$ cat src/rtl/input_flit_buffer.sv
// Per-input-port flit FIFO feeding route computation: registered output,
// one credit pulse back upstream for each slot freed, sticky drop flag.
module input_flit_buffer #(
    parameter int         FlitChildWidth = 85,
    parameter int         ValidBitPos    = 81,
    parameter int         DEPTH          = 8,
    parameter int         PTR_W          = 3,
    parameter logic [2:0] PORT_DIR       = 3'd0
) (
    input  logic                      clk,
    input  logic                      rst,
    input  logic [FlitChildWidth-1:0] flit_in,
    input  logic                      flit_in_valid,
    input  logic                      stall,
    output logic [FlitChildWidth-1:0] flit_out,
    output logic                      flit_valid_out,
    output logic [2:0]                dir_out,
    output logic                      credit_out,
    output logic [PTR_W:0]            occupancy,
    output logic                      overflow_err
);

    localparam logic [PTR_W:0] DEPTH_CNT = DEPTH[PTR_W:0];

    // The in-band valid bit is carried through untouched; only its position is sanity-checked.
    if (ValidBitPos >= FlitChildWidth || DEPTH < 2 || DEPTH != (1 << PTR_W)) begin : g_param_err
        $error("input_flit_buffer: inconsistent parameters");
    end

    logic [FlitChildWidth-1:0] mem_q [DEPTH];

    logic [PTR_W-1:0]          wr_ptr_q, wr_ptr_d;
    logic [PTR_W-1:0]          rd_ptr_q, rd_ptr_d;
    logic [PTR_W:0]            count_q, count_d;
    logic [FlitChildWidth-1:0] flit_out_q, flit_out_d;
    logic                      flit_valid_q, flit_valid_d;
    logic                      credit_q, credit_d;
    logic                      overflow_q, overflow_d;

    logic empty, full, pop, push;

    always_comb begin
        empty = (count_q == '0);
        full  = (count_q == DEPTH_CNT);
        pop   = ~empty & ~stall;
        // A full buffer still accepts a write when the head slot is leaving this cycle.
        push  = flit_in_valid & (~full | pop);
    end

    always_comb begin
        wr_ptr_d     = wr_ptr_q;
        rd_ptr_d     = rd_ptr_q;
        count_d      = count_q;
        flit_out_d   = flit_out_q;
        flit_valid_d = 1'b0;
        credit_d     = 1'b0;
        overflow_d   = overflow_q;

        if (push) begin
            wr_ptr_d = wr_ptr_q + PTR_W'(1);
        end
        if (pop) begin
            rd_ptr_d     = rd_ptr_q + PTR_W'(1);
            flit_out_d   = mem_q[rd_ptr_q];
            flit_valid_d = 1'b1;
            credit_d     = 1'b1;
        end
        if (push && !pop) begin
            count_d = count_q + (PTR_W+1)'(1);
        end else if (pop && !push) begin
            count_d = count_q - (PTR_W+1)'(1);
        end
        if (flit_in_valid && full && !pop) begin
            overflow_d = 1'b1;
        end
    end

    always_ff @(posedge clk or posedge rst) begin
        if (rst) begin
            wr_ptr_q     <= '0;
            rd_ptr_q     <= '0;
            count_q      <= '0;
            flit_out_q   <= '0;
            flit_valid_q <= 1'b0;
            credit_q     <= 1'b0;
            overflow_q   <= 1'b0;
        end else begin
            wr_ptr_q     <= wr_ptr_d;
            rd_ptr_q     <= rd_ptr_d;
            count_q      <= count_d;
            flit_out_q   <= flit_out_d;
            flit_valid_q <= flit_valid_d;
            credit_q     <= credit_d;
            overflow_q   <= overflow_d;
        end
    end

    // Storage needs no reset: the pointers and count define which slots are live.
    always_ff @(posedge clk) begin
        if (push) begin
            mem_q[wr_ptr_q] <= flit_in;
        end
    end

    assign flit_out       = flit_out_q;
    assign flit_valid_out = flit_valid_q;
    assign credit_out     = credit_q;
    assign occupancy      = count_q;
    assign overflow_err   = overflow_q;
    assign dir_out        = PORT_DIR;

endmodule

$ cat config.mk
export PLATFORM = asap7
export DESIGN_NAME = input_flit_buffer
export DESIGN_NICKNAME = d
export VERILOG_FILES = /design/src/rtl/input_flit_buffer.sv
export SDC_FILE = /design/constraint.sdc
export NUM_CORES = 1
export LEC_CHECK = 0
export ABC_CLOCK_PERIOD_IN_PS = 470
export BUFFER_PORTS_ARGS = -buffer_cell BUFx3_ASAP7_75t_R
export CORE_ASPECT_RATIO = 0.6
export CORE_MARGIN = 1
export CORE_UTILIZATION = 40
export CORNER = BC
export DETAILED_ROUTE_END_ITERATION = 10
export GPL_ROUTABILITY_DRIVEN = 0
export PLACE_DENSITY = 0.54
export SLEW_MARGIN = 20
export SYNTH_ARGS = -nofsm -noshare
export SYNTH_HDL_FRONTEND = slang
export SYNTH_SLANG_ARGS = --single-unit
$ cat constraint.sdc
# times in ps, capacitances in fF
create_clock -name clk -period 470 [get_ports clk]
set_clock_uncertainty 20 [all_clocks]
set_input_delay 117.5 -clock clk [delete_from_list [all_inputs] [get_ports clk]]
set_output_delay 117.5 -clock clk [all_outputs]
set_load 3 [all_outputs]
$ cat asap7_excerpts/config.mk
# Some lines of asap7/config.mk
# The design's config.mk overrides what is set with ?=.
export DONT_USE_CELLS          = *x1p*_ASAP7* *xp*_ASAP7*
export DONT_USE_CELLS          += SDF* ICG*
export PLACE_DENSITY ?= 0.60
export MIN_ROUTING_LAYER       ?= M2
export MIN_CLK_ROUTING_LAYER   ?= M4
export MAX_ROUTING_LAYER       ?= M7
$ cat asap7_excerpts/tech.lef
# Some lines of asap7/lef/asap7_tech_1x_201209.lef
LAYER M1
  TYPE ROUTING ;
  DIRECTION VERTICAL ;
  PITCH 0.036 ;
  WIDTH 0.018 ;
END M1
LAYER M2
  TYPE ROUTING ;
  DIRECTION HORIZONTAL ;
  WIDTH 0.018 ;
  PITCH 0.045 0.036 ;
END M2
LAYER M3
  TYPE ROUTING ;
  DIRECTION VERTICAL ;
  PITCH 0.036 ;
  WIDTH 0.018 ;
END M3
LAYER M4
  TYPE ROUTING ;
  DIRECTION HORIZONTAL ;
  PITCH 0.048 ;
  WIDTH 0.024 ;
END M4
LAYER M5
  TYPE ROUTING ;
  DIRECTION VERTICAL ;
  PITCH 0.048 ;
  WIDTH 0.024 ;
END M5
LAYER M6
  TYPE ROUTING ;
  DIRECTION HORIZONTAL ;
  PITCH 0.064 ;
  WIDTH 0.032 ;
END M6
LAYER M7
  TYPE ROUTING ;
  DIRECTION VERTICAL ;
  PITCH 0.064 ;
  WIDTH 0.032 ;
  TYPE ROUTING ;
  DIRECTION VERTICAL ;
END M7
# Some lines of asap7/lef/asap7sc7p5t_28_R_1x_220121a.lef
SITE asap7sc7p5t
  CLASS CORE ;
  SIZE 0.054 BY 0.270 ;
END asap7sc7p5t
$ cat asap7_excerpts/setRC.tcl
# Some lines of asap7/setRC.tcl
# kohm/um and fF/um, for estimates until the routed wires are extracted.
set_layer_rc -layer M2 -resistance 4.62311E-02 -capacitance 1.84542E-01
set_layer_rc -layer M3 -resistance 3.63251E-02 -capacitance 1.53955E-01
set_layer_rc -layer M4 -resistance 2.03083E-02 -capacitance 1.89434E-01
set_layer_rc -layer M5 -resistance 1.93005E-02 -capacitance 1.71593E-01
set_layer_rc -layer M6 -resistance 1.18619E-02 -capacitance 1.76146E-01
set_layer_rc -layer M7 -resistance 1.25311E-02 -capacitance 1.47030E-01
set_wire_rc -signal -resistance 3.23151E-02 -capacitance 1.73323E-01
set_wire_rc -clock -resistance 5.13971E-02 -capacitance 1.44549E-01
$ cat asap7_excerpts/cells.lib
/* Excerpt of the cell library that the flow read, with its values unchanged. Cells: for some kinds
   of gate, the type with the most total area after synthesis (run 1). It also covers part of the
   worst setup path after layout (run 1). Some of that path's arcs have their delay table, with only
   the index points near the path's slews and loads. Where several tables fit an arc's edges, the
   slowest sets its delay; tables that set no delay on this path are left out. Further tables are
   examples, with their first few index points only. All files have the units and conditions of the
   first. Other cells, attributes and tables are omitted. */
/* asap7/lib/NLDM/asap7sc7p5t_AO_RVT_FF_nldm_211120.lib.gz */
library (asap7sc7p5t_AO_RVT_FF_nldm_211120) {
  delay_model : table_lookup;
  capacitive_load_unit (1,ff);
  leakage_power_unit : "1pW";
  time_unit : "1ps";
  voltage_unit : "1V";
  nom_temperature : 0;
  nom_voltage : 0.77;
  operating_conditions (PVT_0P77V_0C) {
    process : 1;
    temperature : 0;
    voltage : 0.77;
  }
  lu_table_template (delay_template_7x7_x1) {
    variable_1 : input_net_transition;
    variable_2 : total_output_net_capacitance;
  }
  power_lut_template (power_template_7x7_x1) {
    variable_1 : input_transition_time;
    variable_2 : total_output_net_capacitance;
  }
  cell (AO21x1_ASAP7_75t_R) {
    area : 0.08748;
    leakage_power () {
      value : 82.0151;
    }
    pin (Y) {
      direction : output;
      function : "(A1 * A2) + (B)";
      timing () {
        related_pin : "B";
        timing_sense : positive_unate;
        timing_type : combinational;
        when : "(!A1 * A2)";
        cell_rise (delay_template_7x7_x1) {
          index_1 ("5, 10, 20, 40");
          index_2 ("1.44, 2.88");
          values ( \
            "12.4777, 16.3956", \
            "13.9384, 17.8686", \
            "16.1035, 20.0729", \
            "18.9545, 22.9151" \
          );
        }
      }
      internal_power () {
        related_pin : "B";
        when : "(!A1 * !A2)";
        rise_power (power_template_7x7_x1) {
          index_1 ("5, 10");
          index_2 ("0.72, 1.44, 2.88");
          values ( \
            "0.124563, 0.130423, 0.135505", \
            "0.118582, 0.123404, 0.128664" \
          );
        }
      }
    }
    pin (A1) {
      direction : input;
      capacitance : 0.620008;
    }
    pin (A2) {
      direction : input;
      capacitance : 0.634173;
    }
    pin (B) {
      direction : input;
      capacitance : 0.634463;
    }
  }
}
/* asap7/lib/NLDM/asap7sc7p5t_INVBUF_RVT_FF_nldm_220122.lib.gz */
library (asap7sc7p5t_INVBUF_RVT_FF_nldm_211120) {
  lu_table_template (delay_template_7x7_x1) {
    variable_1 : input_net_transition;
    variable_2 : total_output_net_capacitance;
  }
  cell (BUFx24_ASAP7_75t_R) {
    area : 0.4374;
    pin (Y) {
      direction : output;
      function : "A";
      timing () {
        related_pin : "A";
        timing_sense : positive_unate;
        timing_type : combinational;
        cell_fall (delay_template_7x7_x1) {
          index_1 ("80, 160, 320");
          index_2 ("23.04, 46.08, 92.16");
          values ( \
            "40.2516, 44.5017, 51.9413", \
            "52.4447, 56.9529, 64.5873", \
            "69.3437, 74.2131, 82.38" \
          );
        }
      }
    }
    pin (A) {
      direction : input;
      capacitance : 2.60735;
    }
  }
  cell (INVx1_ASAP7_75t_R) {
    area : 0.04374;
    leakage_power () {
      value : 32.6162;
    }
    pin (Y) {
      direction : output;
      function : "!A";
    }
    pin (A) {
      direction : input;
      capacitance : 0.683716;
    }
  }
}
/* asap7/lib/NLDM/asap7sc7p5t_OA_RVT_FF_nldm_211120.lib.gz */
library (asap7sc7p5t_OA_RVT_FF_nldm_211120) {
  lu_table_template (delay_template_7x7_x1) {
    variable_1 : input_net_transition;
    variable_2 : total_output_net_capacitance;
  }
  cell (OA211x2_ASAP7_75t_R) {
    area : 0.11664;
    pin (Y) {
      direction : output;
      function : "(A1 * B * C) + (A2 * B * C)";
      timing () {
        related_pin : "C";
        timing_sense : positive_unate;
        timing_type : combinational;
        when : "(A1 * !A2 * B)";
        cell_rise (delay_template_7x7_x1) {
          index_1 ("20, 40");
          index_2 ("1.44, 2.88, 5.76");
          values ( \
            "22.3236, 25.1895, 29.9572", \
            "24.4322, 27.3578, 32.189" \
          );
        }
      }
    }
    pin (A1) {
      direction : input;
      capacitance : 0.541166;
    }
    pin (A2) {
      direction : input;
      capacitance : 0.570419;
    }
    pin (B) {
      direction : input;
      capacitance : 0.437017;
    }
    pin (C) {
      direction : input;
      capacitance : 0.447261;
    }
  }
  cell (OA21x2_ASAP7_75t_R) {
    area : 0.10206;
    leakage_power () {
      value : 118.393;
    }
    pin (Y) {
      direction : output;
      function : "(A1 * B) + (A2 * B)";
    }
    pin (A1) {
      direction : input;
      capacitance : 0.618357;
    }
    pin (A2) {
      direction : input;
      capacitance : 0.64849;
    }
    pin (B) {
      direction : input;
      capacitance : 0.636321;
    }
  }
}
/* asap7/lib/NLDM/asap7sc7p5t_SIMPLE_RVT_FF_nldm_211120.lib.gz */
library (asap7sc7p5t_SIMPLE_RVT_FF_nldm_250407) {
  lu_table_template (delay_template_7x7) {
    variable_1 : input_net_transition;
    variable_2 : total_output_net_capacitance;
  }
  cell (NAND2x1_ASAP7_75t_R) {
    area : 0.08748;
    cell_leakage_power : 73.0228;
    leakage_power () {
      value : 73.0228;
    }
    pin (Y) {
      direction : output;
      function : "(!A) + (!B)";
      timing () {
        related_pin : "B";
        timing_sense : negative_unate;
        timing_type : combinational;
        cell_rise (delay_template_7x7) {
          index_1 ("80, 160, 320");
          index_2 ("0.72, 1.44");
          values ( \
            "18.2496, 23.0692", \
            "25.8527, 32.0535", \
            "38.1517, 46.3585" \
          );
        }
      }
    }
    pin (A) {
      direction : input;
      capacitance : 1.07898;
    }
    pin (B) {
      direction : input;
      capacitance : 1.08055;
    }
  }
}
/* asap7/lib/NLDM/asap7sc7p5t_SEQ_RVT_FF_nldm_220123.lib */
library (asap7sc7p5t_SEQ_RVT_FF_nldm_220123) {
  lu_table_template (delay_template_7x7) {
    variable_1 : input_net_transition;
    variable_2 : total_output_net_capacitance;
  }
  power_lut_template (passive_power_template_7x1) {
    variable_1 : input_transition_time;
  }
  cell (DFFASRHQNx1_ASAP7_75t_R) {
    area : 0.37908;
    pin (QN) {
      direction : output;
      function : "IQN";
      timing () {
        related_pin : "CLK";
        timing_sense : non_unate;
        timing_type : rising_edge;
        cell_fall (delay_template_7x7) {
          index_1 ("10, 20");
          index_2 ("11.52, 23.04, 46.08");
          values ( \
            "73.4601, 101.169, 154.744", \
            "76.2625, 103.966, 157.508" \
          );
        }
      }
    }
    pin (CLK) {
      direction : input;
      capacitance : 0.503152;
    }
    pin (D) {
      direction : input;
      capacitance : 0.623429;
    }
    pin (RESETN) {
      direction : input;
      capacitance : 0.802909;
    }
    pin (SETN) {
      direction : input;
      capacitance : 1.16446;
    }
    ff (IQN,IQNN) {
      clear : "!SETN";
      clocked_on : "CLK";
      next_state : "!D";
      preset : "!RESETN";
    }
  }
  cell (DFFHQNx1_ASAP7_75t_R) {
    area : 0.2916;
    leakage_power () {
      value : 150.698;
    }
    pin (QN) {
      direction : output;
      function : "IQN";
    }
    pin (CLK) {
      direction : input;
      capacitance : 0.52201;
      internal_power () {
        when : "(!D * !QN)";
        fall_power (passive_power_template_7x1) {
          index_1 ("5, 10, 20");
          values ( \
            "0.729938, 0.724046, 0.718802" \
          );
        }
      }
    }
    pin (D) {
      direction : input;
      capacitance : 0.62135;
    }
    ff (IQN,IQNN) {
      clocked_on : "CLK";
      next_state : "!D";
    }
  }
}
# Use of the excerpt's cells after synthesis (run 1)
# cell n area_um2
set synth_cells_by_type {}
lappend synth_cells_by_type {DFFHQNx1 680 198.288}
lappend synth_cells_by_type {AO21x1 598 52.313}
lappend synth_cells_by_type {DFFASRHQNx1 97 36.771}
lappend synth_cells_by_type {OA21x2 340 34.700}
lappend synth_cells_by_type {NAND2x1 343 30.006}
lappend synth_cells_by_type {INVx1 523 22.876}
lappend synth_cells_by_type {OA211x2 87 10.148}
lappend synth_cells_by_type {{other types (25)} 1434 144.123}
lappend synth_cells_by_type {total 4102 529.225}

# Cell delays on the worst setup path of the routed design (run 1)
# Extracted parasitics: loads include the wires, and delays are computed at the effective capacitance, not at the whole load.
dict set report layout_path_start {
  path_kind {reg2reg}
  launch_clk_at_ps 71.9
}
# cell arc edge_in_out wire_delay_in_ps input_transition_ps fanout load_cap_fF cell_delay_ps
set layout_path_arcs {}
lappend layout_path_arcs {DFFASRHQNx1 CLK->QN rise->fall 0.0 14.7 14 25.19 102.0}
lappend layout_path_arcs {BUFx24 A->Y fall->fall 6.1 145.1 7 8.64 47.3}
lappend layout_path_arcs {BUFx16f A->Y fall->fall 1.6 14.7 88 88.95 21.0}
lappend layout_path_arcs {NAND2x1 B->Y fall->rise 51.1 161.0 1 0.66 25.4}
lappend layout_path_arcs {OA211x2 C->Y rise->rise 0.1 27.7 1 0.79 21.8}
lappend layout_path_arcs {AO21x1 B->Y rise->rise 0.1 12.0 1 1.83 15.3}
lappend layout_path_arcs {OA31x2 A2->Y rise->rise 0.4 15.5 1 0.70 21.0}
dict set report layout_path_end {
  arrival_ps 384.9
  required_ps 503.5
  path_slack_ps 118.6
}

==> metrics.csv, run 1 <==
stage;metric;value;unit
finish;Finished Core Util;42.6;%
detailed_routing;1st-iter DRT viols;880;
clock_network;Clock Tree Buf Depth;3;
job;Max Cap Viol;0;
critical_path;Crit. End Element;flop;
finish;sequential cell area;235;µm²
sta;RSZ-0062 raised after global routing;false;
critical_path;critical path required time;503;ps
finish;most common cell after layout, fill and taps aside;DFFHQNx1;
logic_synthesis;Yosys reg bits;777;
clock_network;clk sinks;777;
detailed_routing;total wire length;13.2;mm
logic_synthesis;synth warn;1;
sta;Least-Margin Pin Slew;187;ps
critical_path;slowest CP cell;DFFASRHQNx1;
floorplan;floorplan core area;0.00132;mm²
clock_network;Post-CTS Setup Bufs;0;
floorplan;io pins;184;
critical_path;Setup CP Type;reg -> reg;
floorplan;die area;0.00148;mm²
logic_synthesis;sequential share of the synthesized area;44.4;%
pwr;Static Leakage;318;nW
clock_network;CTS resizes;0;
critical_path;Worst setup SP type;flop;
placed_design;Placed Area;540;µm²
clock_network;CTS buffer count;39;
logic_synthesis;Syn Inst Count;4102;
detailed_routing;vias;36700;
clock_network;clk slew on worst S/H paths;15;ps
critical_path;CP delay by family, top;flip-flops;
floorplan;Row Count;104;
finish;area of the multi-input gates;244;µm²
pwr;Worst VDD drop;0.00844;V
finish;share of cells above drive strength 1;23.2;%
run_status;run status;complete, no violations;
clock_network;TritonCTS clock tree;built;
finish;area grow syn2layout;6.04;%
finish;most frequent cells in the layout;DFFHQNx1, AO21x1, INVx1;
sta;Slew headroom;41.6;%
floorplan;overall die width;49.0;µm
sta;Max Freq;2850;MHz
clock_network;Skew-Pair Late Insertion Delay;74;ps
detailed_routing;drt first pass iters;4;
logic_synthesis;average size of a mapped cell;0.129;µm²
pwr;Pwr Density;25400;mW/mm²
critical_path;worst path bufs/invs;2;
detailed_routing;antenna-violating nets left;0;
global_routing;vias in the first global route;30800;
sta;Hold Vio Cnt, Final;0;
sta;fin. max-slew vios;0;
global_routing;Total GRT Usage;10.5;%
critical_path;worst path arrival time;385;ps
logic_synthesis;synthesized cell area;529;µm²
floorplan;Initial Utilization;40.2;%
floorplan;DIE HEIGHT;30.2;µm
finish;# fillers;6471;
clock_network;hold_buf cts;0;
sta;Final TNS setup;0;ps
logic_synthesis;Top FF cell, synth;DFFHQNx1;
sta;final period utilization;74.8;%
placed_design;port bufs;180;
finish;Post-layout nets;4229;
hold_path;Hold WC Path Type;reg -> reg;
global_routing;largest net degree at the start of global routing;95;
critical_path;worst path cell trace;BUFx24 > BUFx16f > NAND2x1 > OA211x2 > AO21x1 > OA31x2;
logic_synthesis;Synth cell types;32;
finish;Final Cell Area;561;µm²
sta;minimum clock period after layout;351;ps
detailed_routing;Residual DRC;0;
finish;antenna diode count;0;
sta;final setup fails;0;
detailed_routing;vias per cell;8.29;
placed_design;HPWL Detailed;7.71;mm
clock_network;root buffer selected by CTS;BUFx16f;
logic_synthesis;Synth async-reset ratio;12.5;%
global_routing;first-pass GRT wire length;19.2;mm
detailed_routing;routed wire length per instance;2.99;µm
critical_path;Max FO, Critical Path;88;
critical_path;CP peak stage delay;102;ps
global_routing;grt ovf;0;
clock_network;H-tree lvl count;2;
==> where the power goes <==
| part | internal (mW) | leakage, nW | switching [mW] |
|---|---|---|---|
| combinational | 3.25 | 182 | 3.19 |
| sequential | 4.83 | 115 | 0.809 |
| clock | 1.27 | 21.1 | 0.920 |
| total | 9.36 | 318 | 4.92 |
==> logic make-up after synthesis <==
| group | after synthesis | share of synthesized area, % |
|---|---|---|
| other cells | 2 | 0.0165 |
| flops | 777 | 44.4 |
| xor+xnor | 6 | 0.182 |
| compound gates | 1457 | 29.6 |
| simple gates | 971 | 16.1 |
| fa+ha+maj | 1 | 0.0386 |
| buf+inv | 888 | 9.66 |
==> worst paths after layout <==
path | start | end | slack [ps] | cells past startpoint
setup / recovery | rd_ptr_q[0] | flit_out[31] | 119 | 6
hold / removal | mem_q[3][40] | mem_q[3][40] | 25 | 2
setup reg to reg | rd_ptr_q[0] | flit_out[31] | 119 | 6
hold reg to reg | mem_q[3][40] | mem_q[3][40] | 25 | 2
max in group asynchronous | rst | flit_out[10] | 284 | 3
min in group asynchronous | rst | flit_out[59] | 53 | 2
==> worst min-delay path, stage by stage, from the launching register on <==
cell,delay (ps)
DFFHQNx1,35
INVx1,7
AO21x1,15
==> routing by layer <==
layer	share of wire, %	vias to the layer above	track usage (%)	routed length [µm]
M6	0	0	0	0
M1	-	13700	-	-
M2	47	21000	29.4	6280
M4	8.6	185	2.45	1130
M7	0	-	0	0
M3	42	1831	18.3	5610
M5	1.6	0	1.27	215
==> state kept, by name, summed over array words and instances, names as in the netlist <==
register	cells
mem_q	680
flit_out	85
occupancy	4
rd_ptr_q	3
wr_ptr_q	3
credit_out	1
overflow_err	1
==> metrics by stage <==
stage               std cells  worst slack [ps]  power (mW)  hold WS [ps]
finish                   4431               119        14.3          25.1
floorplan                4200              92.4        11.2          23.7
detailed placement       4358              89.8        12.1          24.5
global placement         4358              99.5        12.1          24.6
global route             4431               122        14.7          26.0
CTS                      4430               137        14.3          25.3
==> cells in the mapped netlist, types with 85 or more instances <==
master	count	share of area, %
OA211x2	87	1.9
INVx1	523	4.3
OR2x2	86	1.4
AO21x1	598	9.9
NAND2x1	343	5.7
AOI21x1	256	5.6
DFFASRHQNx1	97	6.9
BUFx2	268	3.7
OA31x2	86	3.6
NOR2x1	87	1.4
AND3x1	178	2.9
BUFx3	86	1.4
OR3x1	261	4.3
AO32x1	85	1.9
OA21x2	340	6.6
DFFHQNx1	680	37
==> layout make-up <==
class | count | area share [%]
clock buffers | 64 | 3.59
clock inverters | 8 | 0.195
inverters | 525 | 4.10
multi-input cells | 2435 | 43.4
flip-flops and latches | 777 | 41.9
well taps | 261 | 1.36
tie cells | 100 | 0.779
repair buffers | 261 | 4.67
(Power assumes the default switching activity.)
==> inputs of run 2 (changes only) <==
Settings changed: ABC_CLOCK_PERIOD_IN_PS 470 to 280, PLACE_DENSITY 0.54 to 0.56.
Clock period 470 ps to 280 ps, I/O delays scaled along.
==> metrics.csv, run 2 (synthesis results as in run 1) <==
stage;metric;value;unit;change
hold_path;min-delay src;flit_in[69];;
clock_network;root buffer selected by CTS;BUFx16f;;
detailed_routing;total wire length;13.6;mm;+2.7%
critical_path;critical path required time;322;ps;-181 ps
global_routing;Total GRT Usage;10.7;%;+0.23 points
sta;Least-Margin Pin Slew;168;ps;-19.3 ps
clock_network;H-tree lvl count;2;;unchanged
floorplan;die area;0.00148;mm²;unchanged
finish;most frequent cells in the layout;DFFHQNx1, AO21x1, INVx1;;
critical_path;Crit. End Element;flop;;
floorplan;floorplan core area;0.00132;mm²;unchanged
detailed_routing;routed wl M3;5.60;mm;-0.27%
detailed_routing;M2 WL;6.46;mm;+3.0%
detailed_routing;M4 wire len;1.34;mm;+18%
finish;area grow syn2layout;9.82;%;
clock_network;CTS buffer count;39;;unchanged
critical_path;worst path arrival time;317;ps;-67 ps
critical_path;Critical Path Start;wr_ptr_q[0];;
finish;Post-layout nets;4454;;+5.3%
detailed_routing;1st-iter DRT viols;949;;+7.8%
detailed_routing;antenna-violating nets left;0;;unchanged
detailed_routing;drt first pass iters;4;;unchanged
pwr;Pwr Density;41700;mW/mm²;+64%
clock_network;Skew-Pair Late Insertion Delay;73;ps;about the same
hold_path;hold path depth;3;;+1
clock_network;clk slew on worst S/H paths;26;ps;+11 ps
pwr;Worst VDD drop;0.0126;V;+49%
clock_network;clk sinks;777;;unchanged
hold_path;hold endpoint;mem_q[2][69];;
critical_path;r2r setup slk;5;ps;-114 ps
sta;Final TNS setup;0;ps;unchanged
sta;Slew headroom;47.6;%;+6.0 points
critical_path;Worst setup SP type;flop;;
sta;Max Freq;3630;MHz;+28%
pwr;Static Leakage;334;nW;+5.1%
clock_network;Clock Tree Buf Depth;3;;unchanged
detailed_routing;vias per cell;8.18;;-1.3%
clock_network;TritonCTS clock tree;built;;
detailed_routing;vias;38100;;+3.7%
critical_path;Max FO, Critical Path;46;;-48%
critical_path;origin of the critical flop-to-flop path;wr_ptr_q[0];;
finish;antenna diode count;0;;unchanged
pwr;Pwr Total;24.2;mW;+70%
placed_design;port bufs;180;;unchanged
sta;minimum clock period after layout;275;ps;-76.0 ps
finish;Largest Register;mem_q;;
floorplan;DIE HEIGHT;30.2;µm;unchanged
global_routing;largest net degree at the start of global routing;60;;-37%
global_routing;first-pass GRT wire length;19.7;mm;+2.3%
floorplan;overall die width;49.0;µm;unchanged
sta;Hold Vio Cnt, Final;0;;unchanged
finish;share of cells above drive strength 1;27.1;%;+3.9 points
sta;final setup fails;0;;unchanged
floorplan;Row Count;104;;unchanged
finish;Largest register FFs;680;;unchanged
sta;final period utilization;98.4;%;+24 points
sta;fin. max-slew vios;0;;unchanged
hold_path;Hold WC Path Type;in -> reg;;
critical_path;R2R depth;5;;-1
sta;RSZ-0062 raised after global routing;false;;
placed_design;HPWL Detailed;8.54;mm;+11%
job;Max Cap Viol;0;;unchanged
global_routing;vias in the first global route;31700;;+2.8%
floorplan;io pins;184;;unchanged
finish;most common cell after layout, fill and taps aside;DFFHQNx1;;
run_status;run status;complete, no violations;;
clock_network;CTS resizes;0;;unchanged
critical_path;worst r2r dst;mem_q[6][35];;
detailed_routing;Residual DRC;0;;unchanged
global_routing;grt ovf;0;;unchanged
critical_path;Setup CP Type;reg -> reg;;
floorplan;Initial Utilization;40.2;%;unchanged
detailed_routing;routed wire length per instance;2.92;µm;-2.2%
run 2: changes by cell type in the layout (fill, tap and decap cells not counted), moves of 2 or more:
cell    previous run  this run
BUFx12             6         4
BUFx2             14       127
BUFx3            221       281
BUFx4              0         4
BUFx4f             3         1
BUFx6f            36        81
BUFx8              0         4
INVx3              3         9
run 2: worst max-delay path: stages, from the launching register on:
cell	delay [ps]
DFFASRHQNx1	67
INVx2	15
OR3x2	36
BUFx6f	22
OR3x1	36
OA21x2	13
run 2: worst max-delay path by stage:
stage                     depth (start not counted)  slack [ps]           end
after floorplan                                  12         -14  occupancy[3]
after global placement                            8           8  mem_q[0][12]
after detailed placement                          8           7  mem_q[3][17]
after CTS                                         2           7  occupancy[3]
after global routing                              6           4  mem_q[0][27]
final                                             5           5  mem_q[6][35]
run 2: report_power, final:
part	internal [mW]	switching [mW]	total, mW
clock	2.17	1.53	3.69
sequential	8.11	1.34	9.45
combinational	5.58	5.51	11.1
total	15.9	8.38	24.2
run 2: cell type report:
type                            instances  area [µm²]
Sequential cell                       777         235
Clock buffer                           60        20.3
Fill cell                            6546         737
Tap cell                              261        7.61
Clock inverter                         11       0.860
Tie cell                              100        4.37
Timing Repair Buffer                  486        46.2
Multi-Input combinational cell       2435         244
Inverter                              525        23.0
run 2: repair_timing:
item                       CTS  global route
hold buffers               122             0
setup endpoints to repair    0             5
hold endpoints to repair   390             0
setup buffers                0             1
run 2: stage by stage:
step	instance area [µm²]	util [%]	worst slack (ps)	std cells	hold slack [ps]
floorplan	534	-	-13.8	4200	23.7
global placement	551	41.8	8.16	4461	24.6
detailed placement	551	41.8	6.88	4461	24.5
CTS	581	44.1	6.75	4654	0.0164
global route	581	44.1	3.70	4655	1.66
finish	581	44.1	4.61	4655	8.78
run 2: routing by layer:
metal / global-route usage (%) / share of wire (%)
M5: 1.12 / 1.5
M4: 2.23 / 9.8
M7: 0 / 0
M6: 0 / 0
M2: 31.1 / 48
M3: 18.2 / 41
==> inputs of run 3 (changes only) <==
==> constraint.sdc (replaced) <==
# times in ps, capacitances in fF
create_clock -name clk -period 280 [get_ports clk]
set_clock_uncertainty 20 [all_clocks]
set_input_delay 14 -clock clk [delete_from_list [all_inputs] [get_ports clk]]
set_output_delay 14 -clock clk [all_outputs]
set_load 3 [all_outputs]
==> metrics.csv, run 3 (synthesis results as in run 1) <==
stage;metric;value;unit;change
sta;Hold Vio Cnt, Final;0;;unchanged
critical_path;slowest CP cell;DFFASRHQNx1;;
floorplan;DIE HEIGHT;30.2;µm;unchanged
clock_network;Clock Tree Buf Depth;3;;unchanged
run_status;run status;complete, but fails checks;;
placed_design;Placed Area;548;µm²;-0.61%
pwr;Pwr Density;40400;mW/mm²;-3.1%
finish;Largest register FFs;680;;unchanged
finish;Largest Register;mem_q;;
sta;minimum clock period after layout;284;ps;+8.68 ps
placed_design;HPWL Detailed;8.18;mm;-4.2%
job;Max Cap Viol;0;;unchanged
floorplan;Row Count;104;;unchanged
sta;Slew headroom;47.7;%;about the same
hold_path;Hold WC Path Type;in -> reg;;
sta;Least-Margin Pin Slew;167;ps;-0.128 ps
finish;most common cell after layout, fill and taps aside;DFFHQNx1;;
critical_path;worst path cell trace;BUFx3 > AND4x1 > OR2x6 > BUFx6f > OA31x2;;
detailed_routing;vias per cell;7.86;;-3.9%
pwr;Worst VDD drop;0.0131;V;+3.4%
floorplan;Initial Utilization;40.2;%;unchanged
placed_design;port bufs;180;;unchanged
global_routing;largest net degree at the start of global routing;88;;+47%
finish;Post-layout nets;4846;;+8.8%
clock_network;H-tree lvl count;2;;unchanged
clock_network;clk slew on worst S/H paths;19;ps;-7 ps
critical_path;R2R depth;5;;unchanged
sta;final period utilization;101;%;+3.1 points
detailed_routing;drt first pass iters;4;;unchanged
pwr;Pwr Total;24.8;mW;+2.1%
floorplan;io pins;184;;unchanged
finish;antenna diode count;0;;unchanged
critical_path;worst r2r dst;flit_out[15];;
detailed_routing;antenna-violating nets left;0;;unchanged
critical_path;Worst setup SP type;flop;;
placed_design;DP Worst Slack;22.0;ps;+15.1 ps
global_routing;Total GRT Usage;11.0;%;+0.31 points
clock_network;TritonCTS clock tree;built;;
finish;Final Cell Area;613;µm²;+5.4%
global_routing;vias in the first global route;33400;;+5.4%
finish;area grow syn2layout;15.8;%;
finish;# fillers;6727;;+2.8%
critical_path;worst path bufs/invs;2;;unchanged
critical_path;critical path required time;314;ps;-8 ps
clock_network;clk sinks;777;;unchanged
global_routing;first-pass GRT wire length;20.3;mm;+3.4%
sta;RSZ-0062 raised after global routing;true;;
critical_path;r2r setup slk;-4;ps;-9 ps
finish;most frequent cells in the layout;DFFHQNx1, AO21x1, BUFx2;;
sta;Max Freq;3520;MHz;-3.1%
critical_path;CP delay by family, top;simple AND/OR/NAND/NOR gates;;
clock_network;CTS buffer count;39;;unchanged
critical_path;critical path endpoint;flit_out[15];;
run_status;failing checks;setup timing;;
sta;fin. max-slew vios;0;;unchanged
clock_network;root buffer selected by CTS;BUFx16f;;
critical_path;Crit path depth;5;;unchanged
finish;share of cells above drive strength 1;33.2;%;+6.1 points
critical_path;Crit. End Element;flop;;
detailed_routing;total wire length;14.0;mm;+3.2%
detailed_routing;vias;39700;;+4.2%
clock_network;Skew-Pair Late Insertion Delay;72;ps;about the same
floorplan;floorplan core area;0.00132;mm²;unchanged
sta;final setup fails;7;;+7
floorplan;die area;0.00148;mm²;unchanged
critical_path;Setup CP Type;reg -> reg;;
finish;sequential cell area;235;µm²;unchanged
floorplan;overall die width;49.0;µm;unchanged
finish;area of the multi-input gates;244;µm²;+0.19%
detailed_routing;1st-iter DRT viols;940;;-0.95%
critical_path;worst path arrival time;318;ps;about the same
global_routing;grt ovf;0;;unchanged
pwr;Static Leakage;354;nW;+6.0%
sta;Final TNS setup;-14.8;ps;-14.8 ps
detailed_routing;Residual DRC;0;;unchanged
sta;final setup margin;-4.07;ps;-8.68 ps
critical_path;Critical Path Start;occupancy[2];;
critical_path;origin of the critical flop-to-flop path;occupancy[2];;
critical_path;Max FO, Critical Path;41;;-11%
critical_path;CP peak stage delay;50;ps;-17 ps
detailed_routing;routed wire length per instance;2.78;µm;-4.8%
run 3: cell count changes in the layout (fill, tap and decap cells not counted), sizes merged:
cell | previous run | this run
INV | 536 | 530
CKINVDC | 0 | 1
BUF | 546 | 942
run 3: metrics by stage:
step                      hold slack [ps]  instances  utilization (%)
after global placement               11.2       4403             41.6
final                                2.79       5046             46.5
after floorplan                     -3.04       4200                -
after detailed placement             10.8       4403             41.6
after global routing                 3.12       5046             46.5
after CTS                          0.0464       5036             46.3
run 3: layout make-up:
class / instances / area share, %
Multi-Input combinational cell: 2435 / 39.9
Sequential cell: 777 / 38.4
Timing Repair Buffer: 878 / 12.5
Inverter: 525 / 3.76
Clock buffer: 64 / 3.43
Tap cell: 261 / 1.24
Tie cell: 100 / 0.714
Clock inverter: 6 / 0.121
run 3: how the worst min path moves through the flow:
stage | start | end | slack, ps | cells after the start
2_1_floorplan | flit_in_valid | overflow_err | -3 | 1
3_3_place_gp | rst | flit_out[23] | 11 | 2
3_5_place_dp | rst | flit_out[23] | 11 | 2
4_1_cts | flit_in[31] | mem_q[2][31] | 0.05 | 7
5_1_grt | flit_in[26] | mem_q[4][26] | 3 | 7
6_report | flit_in[26] | mem_q[4][26] | 3 | 7
run 3: worst reg2reg max path, stage by stage (launching register included):
cell	delay [ps]
DFFASRHQNx1	50
BUFx3	20
AND4x1	27
OR2x6	25
BUFx6f	24
OA31x2	101
run 3: where the power goes:
part	switching, mW	internal [mW]	total (mW)
clock network	1.53	2.22	3.75
registers	1.33	8.11	9.45
logic	5.60	5.96	11.6
total	8.46	16.3	24.8
run 3: timing repair:
item / 4_1_cts / 5_1_grt
hold buffers: 563 / 0
hold endpoints to repair: 820 / 0
gates resized for setup: 0 / 9
setup buffers: 0 / 7
setup endpoints to repair: 0 / 42
run 3: metal layers:
| metal | GRT usage, % | vias up | wire, µm |
|---|---|---|---|
| M7 | 0 | - | 0 |
| M6 | 0 | 0 | 7 |
| M5 | 0.986 | 4 | 171 |
| M4 | 2.38 | 184 | 1320 |
| M3 | 19.8 | 2182 | 6070 |
| M2 | 30.7 | 22400 | 6470 |
| M1 | - | 14900 | - |
